===== config.mk =====
export PLATFORM = ihp-sg13g2
export DESIGN_NAME = irq_encoder8b3_flat
export DESIGN_NICKNAME = d
export VERILOG_FILES = /design/src/rtl/irq_encoder8b3_pkg.sv /design/src/rtl/irq_encoder8b3_if.sv /design/src/rtl/irq_encoder8b3_pri_enc8.sv /design/src/rtl/irq_encoder8b3.sv /design/src/flat_wrapper.sv
export SDC_FILE = /design/constraint.sdc
export NUM_CORES = 1
export LEC_CHECK = 0
export ABC_AREA = 1
export CORE_AREA = 20 20 83 86
export DETAILED_ROUTE_END_ITERATION = 12
export DIE_AREA = 0 0 103 106
export DONT_BUFFER_PORTS = 1
export MAX_ROUTING_LAYER = Metal4
export PLACE_DENSITY = 0.5
export SYNTH_ARGS = -nofsm -noshare
export SYNTH_HDL_FRONTEND = slang
export SYNTH_SLANG_ARGS = --single-unit

===== constraint.sdc =====
create_clock -name clk -period 1.3 [get_ports clk]
set_input_delay 0.13 -clock clk [delete_from_list [all_inputs] [get_ports clk]]
set_output_delay 0.13 -clock clk [all_outputs]
set_load 0.005 [all_outputs]

===== src/rtl/irq_encoder8b3_pkg.sv =====
// Shared constants and types for the 8-to-3 request encoder.
package irq_enc_pkg;

    localparam int NUM_REQ = 8;
    localparam int IDX_W   = 3;

    typedef enum logic [0:0] {
        IDLE = 1'b0,
        HOLD = 1'b1
    } state_t;

endpackage : irq_enc_pkg


===== src/rtl/irq_encoder8b3_if.sv =====
// Request/grant bus between request sources, the encoder and its consumer.
interface irq_encoder8b3_if;

    logic [irq_enc_pkg::NUM_REQ-1:0] req;
    logic [irq_enc_pkg::NUM_REQ-1:0] mask;
    logic [irq_enc_pkg::NUM_REQ-1:0] pending;
    logic [irq_enc_pkg::IDX_W-1:0]   out_idx;
    logic                            out_valid;
    logic                            out_ack;

    modport master (
        output req, mask, out_ack,
        input  out_idx, out_valid, pending
    );

    modport slave (
        input  req, mask, out_ack,
        output out_idx, out_valid, pending
    );

endinterface : irq_encoder8b3_if


===== src/rtl/irq_encoder8b3_pri_enc8.sv =====
// Rotating priority encoder: first set bit of vec scanning start, start+1, ... wrapping.
module pri_enc8
    import irq_enc_pkg::*;
(
    input  logic [NUM_REQ-1:0] vec,
    input  logic [IDX_W-1:0]   start,
    output logic [IDX_W-1:0]   idx,
    output logic               found
);

    logic [2*NUM_REQ-1:0] dbl_s;
    logic [NUM_REQ-1:0]   rot_s;
    logic [IDX_W-1:0]     off_s;

    // Rotate so that bit 'start' lands at position 0, then take the lowest set bit.
    always_comb begin
        dbl_s = {vec, vec} >> start;
        rot_s = dbl_s[NUM_REQ-1:0];
        off_s = 3'd0;
        found = 1'b0;
        for (int k = NUM_REQ - 1; k >= 0; k--) begin
            if (rot_s[k]) begin
                off_s = 3'(k);
                found = 1'b1;
            end else begin
                off_s = off_s;
                found = found;
            end
        end
        idx = start + off_s;
    end

endmodule : pri_enc8


===== src/rtl/irq_encoder8b3.sv =====
// Registered 8-to-3 request encoder with sticky pending set and valid/ack grant handshake.
module irq_encoder8b3
    import irq_enc_pkg::*;
#(
    parameter bit ROUND_ROBIN = 1'b0
)(
    input  logic              clk,
    input  logic              rst_n,
    irq_encoder8b3_if.slave   bus
);

    state_t               state_r, state_nxt_s;
    logic [NUM_REQ-1:0]   pending_r, pending_nxt_s;
    logic [NUM_REQ-1:0]   cand_s, clr_s;
    logic [IDX_W-1:0]     out_idx_r, out_idx_nxt_s;
    logic [IDX_W-1:0]     ptr_r, ptr_nxt_s;
    logic [IDX_W-1:0]     start_s, sel_idx_s;
    logic                 out_valid_r, out_valid_nxt_s;
    logic                 found_s;

    // Candidate set and scan start; fixed priority always scans from index 0.
    always_comb begin
        cand_s = (pending_r | bus.req) & bus.mask;
        if (ROUND_ROBIN) begin
            start_s = ptr_r;
        end else begin
            start_s = 3'd0;
        end
    end

    pri_enc8 u_pri (
        .vec   (cand_s),
        .start (start_s),
        .idx   (sel_idx_s),
        .found (found_s)
    );

    // Pending update: acked bit is cleared, but a fresh request on the same edge re-sets it.
    always_comb begin
        if (out_valid_r && bus.out_ack) begin
            clr_s = 8'b0000_0001 << out_idx_r;
        end else begin
            clr_s = 8'h00;
        end
        pending_nxt_s = (pending_r & ~clr_s) | bus.req;
    end

    // Grant FSM: the grant is frozen in HOLD until acknowledged.
    always_comb begin
        state_nxt_s     = state_r;
        out_idx_nxt_s   = out_idx_r;
        out_valid_nxt_s = out_valid_r;
        ptr_nxt_s       = ptr_r;
        case (state_r)
            IDLE: begin
                if (found_s) begin
                    out_idx_nxt_s   = sel_idx_s;
                    out_valid_nxt_s = 1'b1;
                    ptr_nxt_s       = sel_idx_s + 3'd1;
                    state_nxt_s     = HOLD;
                end else begin
                    out_valid_nxt_s = 1'b0;
                end
            end
            HOLD: begin
                if (bus.out_ack) begin
                    out_valid_nxt_s = 1'b0;
                    state_nxt_s     = IDLE;
                end else begin
                    out_valid_nxt_s = 1'b1;
                end
            end
            default: begin
                out_valid_nxt_s = 1'b0;
                state_nxt_s     = IDLE;
            end
        endcase
    end

    // State, grant and pending registers.
    always_ff @(posedge clk or negedge rst_n) begin
        if (!rst_n) begin
            state_r     <= IDLE;
            pending_r   <= 8'h00;
            out_idx_r   <= 3'd0;
            out_valid_r <= 1'b0;
            ptr_r       <= 3'd0;
        end else begin
            state_r     <= state_nxt_s;
            pending_r   <= pending_nxt_s;
            out_idx_r   <= out_idx_nxt_s;
            out_valid_r <= out_valid_nxt_s;
            ptr_r       <= ptr_nxt_s;
        end
    end

    assign bus.pending   = pending_r;
    assign bus.out_idx   = out_idx_r;
    assign bus.out_valid = out_valid_r;

endmodule : irq_encoder8b3


===== src/flat_wrapper.sv =====
// flat-port wrapper written by rule: the top's interface ports become plain ports
module irq_encoder8b3_flat import irq_enc_pkg::*;
#(
    parameter bit ROUND_ROBIN = 1'b0
)
  (clk, rst_n, bus_req, bus_mask, bus_out_ack, bus_out_idx, bus_out_valid, bus_pending);
  irq_encoder8b3_if bus_i ();
  input  logic clk;
  input  logic rst_n;
  input wire logic [$bits(bus_i.req)-1:0] bus_req;
  input wire logic [$bits(bus_i.mask)-1:0] bus_mask;
  input wire logic [$bits(bus_i.out_ack)-1:0] bus_out_ack;
  output wire logic [$bits(bus_i.out_idx)-1:0] bus_out_idx;
  output wire logic [$bits(bus_i.out_valid)-1:0] bus_out_valid;
  output wire logic [$bits(bus_i.pending)-1:0] bus_pending;
  assign bus_i.req = bus_req;
  assign bus_i.mask = bus_mask;
  assign bus_i.out_ack = bus_out_ack;
  assign bus_out_idx = bus_i.out_idx;
  assign bus_out_valid = bus_i.out_valid;
  assign bus_pending = bus_i.pending;
  irq_encoder8b3 #(.ROUND_ROBIN(ROUND_ROBIN)) u_core (.clk(clk), .rst_n(rst_n), .bus(bus_i));
endmodule

==> metrics.yaml <==
worst_slew_pin_slew_ns: 0.288
use_metal3_pct: 6.39
globalRouteTotalUtil_pct: 5.28
drt_first_iter_violations: 34
post-route-min-period_ns: 0.909
drv_fanout: 0
die-area_mm2: 0.0109
most_utilized_layer_in_the_global_route_result: "Metal2"
power.ir.vdd_worst_v: 0.00443
fin_cells: 100
grt.overflow.total: 0
design.core.area_mm2: 0.00377
die-height_um: 106
clock_tree.buffer_depth: 2
synthDistinctLibCells: 16
metal4_usage_pct: 0
ys_dominant_reg_cell: "sg13g2_dfrbpq_1"
grt_max_degree: 13
synth_most_common_cell: "sg13g2_inv_1"
place_ws_ns: 0.405
kind_of_end_point_of_the_critical_path: "flop"
yosys_register_bits: 12
cts_hold_buffers: 0
portBuffers: 0
dpl-instance-area_mm2: 0.00129
netlist_top_cells_area: "sg13g2_dfrbpq_1, sg13g2_inv_1, sg13g2_nor3_1"
post-synth-top-area-fraction_pct: 45.6
clock-root-buffer: "sg13g2_buf_2"
postSynthNetCount: 116
drt-wirelength-per-cell_um: 27.5
post_cts.resized_instances: 0
wire_length_of_the_first_global_routing_pass_um: 4100
design_area_mm2: 0.00132
numCtsBuffers: 3
hold_depth: 1
tns_ns: 0
fin_crit_sh_pct: 69.9
max_cap_violations: 0
critical_path.max_fanout: 3
rsz0062_at_grt: "false"
num_io_pins: 31
drive_gt1_share_pct: 24.0
via_count_of_the_first_global_routing_pass: 604
clk-insertion-delay-late_ns: 0.18
timing.reg2reg.worst_path_depth: 9
worstHoldPathType: "in2reg"
hold_viol: 0
route.final.wire_length_um: 2750
drv_slew: 0
postCtsSetupBuffers: 0
layout-area-overhead-vs-synth_pct: 2.11
setup_violations: 0
outcome: "finished clean"
globalplace.congestion: 0.620
count_of_synthesis_stage_warnings_from_yosys: 1
grt_util_metal2_pct: 9.01
synthCells: 97
row_count: 16
antenna_found_initial: 0
cts.htree.levels: 1
synthDominantAreaCellType: "sg13g2_dfrbpq_1"
cellLeakagePower_uw: 0.154
ant_diodes: 0
synth_area_mm2: 0.00129
synthesized_area_per_cell_um2: 13.3
dp_hpwl_um: 2270
crit_start: "u_core.bus.pending[3]"
detail-route-antenna-nets: 0
initial_util_pct: 34.1
worst_ep_required_time_ns: 1.36
routed-via-count: 582
timing.rr.end: "u_core.bus.out_idx[0]"
maxClockFrequency_mhz: 1100
fin_worst_skew_ns: 0.00750
slack_of_the_worst_reg_to_reg_path_ns: 0.39
clk_pin_slew_worst_paths_ns: 0.08
vias_per_cell: 5.82
clock-sinks: 12
first_pass_detailed_route_iteration_total: 4
report.power.total_uw: 1020
cts_tree: "done"
setup.worst_path.end: "u_core.bus.out_idx[0]"
synth_commonest_cells: "sg13g2_inv_1, sg13g2_dfrbpq_1, sg13g2_nand2_1, sg13g2_nor3_1, sg13g2_inv_2"
cp-start-kind: "flop"
dpl_cells: 97
cellPowerDensity_mw_per_mm2: 778
timing_worst_setup_path_type: "reg2reg"
setup_ws_ns: 0.391
seq_area_frac_synth_pct: 45.6
nNetsFinal: 121
die_x_um: 103
worst_slew_margin_rel_pct: 88.5
cp_data_arrival_time_ns: 0.97
r2r_start: "u_core.bus.pending[3]"
floorplan.tapcells: 0
drc_errors: 0
-- layout make-up --
cell class                      instances  area, um2
Inverter                               30        189
Sequential cell                        12        588
Clock buffer                            3       27.2
Multi-Input combinational cell         55        512
Fill cell                             268       2460
-- cells in the final DEF (no fill, tap or decap) --
master           count
sg13g2_inv_1        20
sg13g2_dfrbpq_1     12
sg13g2_nand2_1      10
sg13g2_nor3_1       10
sg13g2_inv_2         8
sg13g2_a21oi_1       7
sg13g2_nand2_2       7
sg13g2_a22oi_1       7
sg13g2_o21ai_1       3
sg13g2_nor2_2        3
sg13g2_nor2_1        3
sg13g2_buf_2         3
sg13g2_nor2b_1       2
sg13g2_inv_4         2
sg13g2_a21oi_2       1
sg13g2_nand2b_1      1
sg13g2_nand3_1       1
-- routing by layer --
layer | share of wire [%] | wire length (um) | vias up
Metal5 | 0 | 0 | -
Metal4 | 1.5 | 41 | 0
Metal3 | 46 | 1270 | 6
Metal2 | 52 | 1440 | 258
Metal1 | - | - | 318
-- critical path, stage by stage, from the launching register on --
cell	delay (ns)
sg13g2_dfrbpq_1	0.21
sg13g2_o21ai_1	0.16
sg13g2_inv_1	0.07
sg13g2_nor2_2	0.07
sg13g2_nand2_2	0.06
sg13g2_nand2_2	0.04
sg13g2_nand2_2	0.06
sg13g2_inv_2	0.04
sg13g2_nand2_2	0.04
sg13g2_nand2_2	0.04
-- sequential cells by signal, indices dropped and copies added (netlist names) --
signal	cells
u_core.state_r	1
u_core.bus.out_idx	3
u_core.bus.pending	8
-- kinds of logic after synthesis --
| family | Yosys count | share of synthesized area [%] |
|---|---|---|
| buf+inv | 30 | 14.7 |
| simple gates | 37 | 25.6 |
| compound gates | 18 | 14.1 |
| flops | 12 | 45.6 |
-- power by group --
group          switching (uW)  internal [uW]
sequential               78.0            592
combinational             148           79.3
clock                    80.0           46.4
total                     306            718
-- per-stage QoR --
stage               util [%]  hold slack, ns
floorplan                  -           0.204
finish                  34.9          0.0256
global placement        34.1           0.223
detailed placement      34.1           0.208
global route            34.9          0.0190
CTS                     34.9          0.0207
-- how the worst min path moves through the flow --
stage	endpoint	slack (ns)	startpoint
4_1_cts	u_core.state_r	0.02	bus_out_ack
3_3_place_gp	u_core.state_r	0.22	bus_out_ack
5_1_grt	u_core.state_r	0.02	bus_out_ack
3_5_place_dp	u_core.state_r	0.21	bus_out_ack
6_report	u_core.state_r	0.03	bus_out_ack
2_1_floorplan	u_core.state_r	0.20	bus_out_ack
Note: power is estimated with default switching activity, not from simulation.
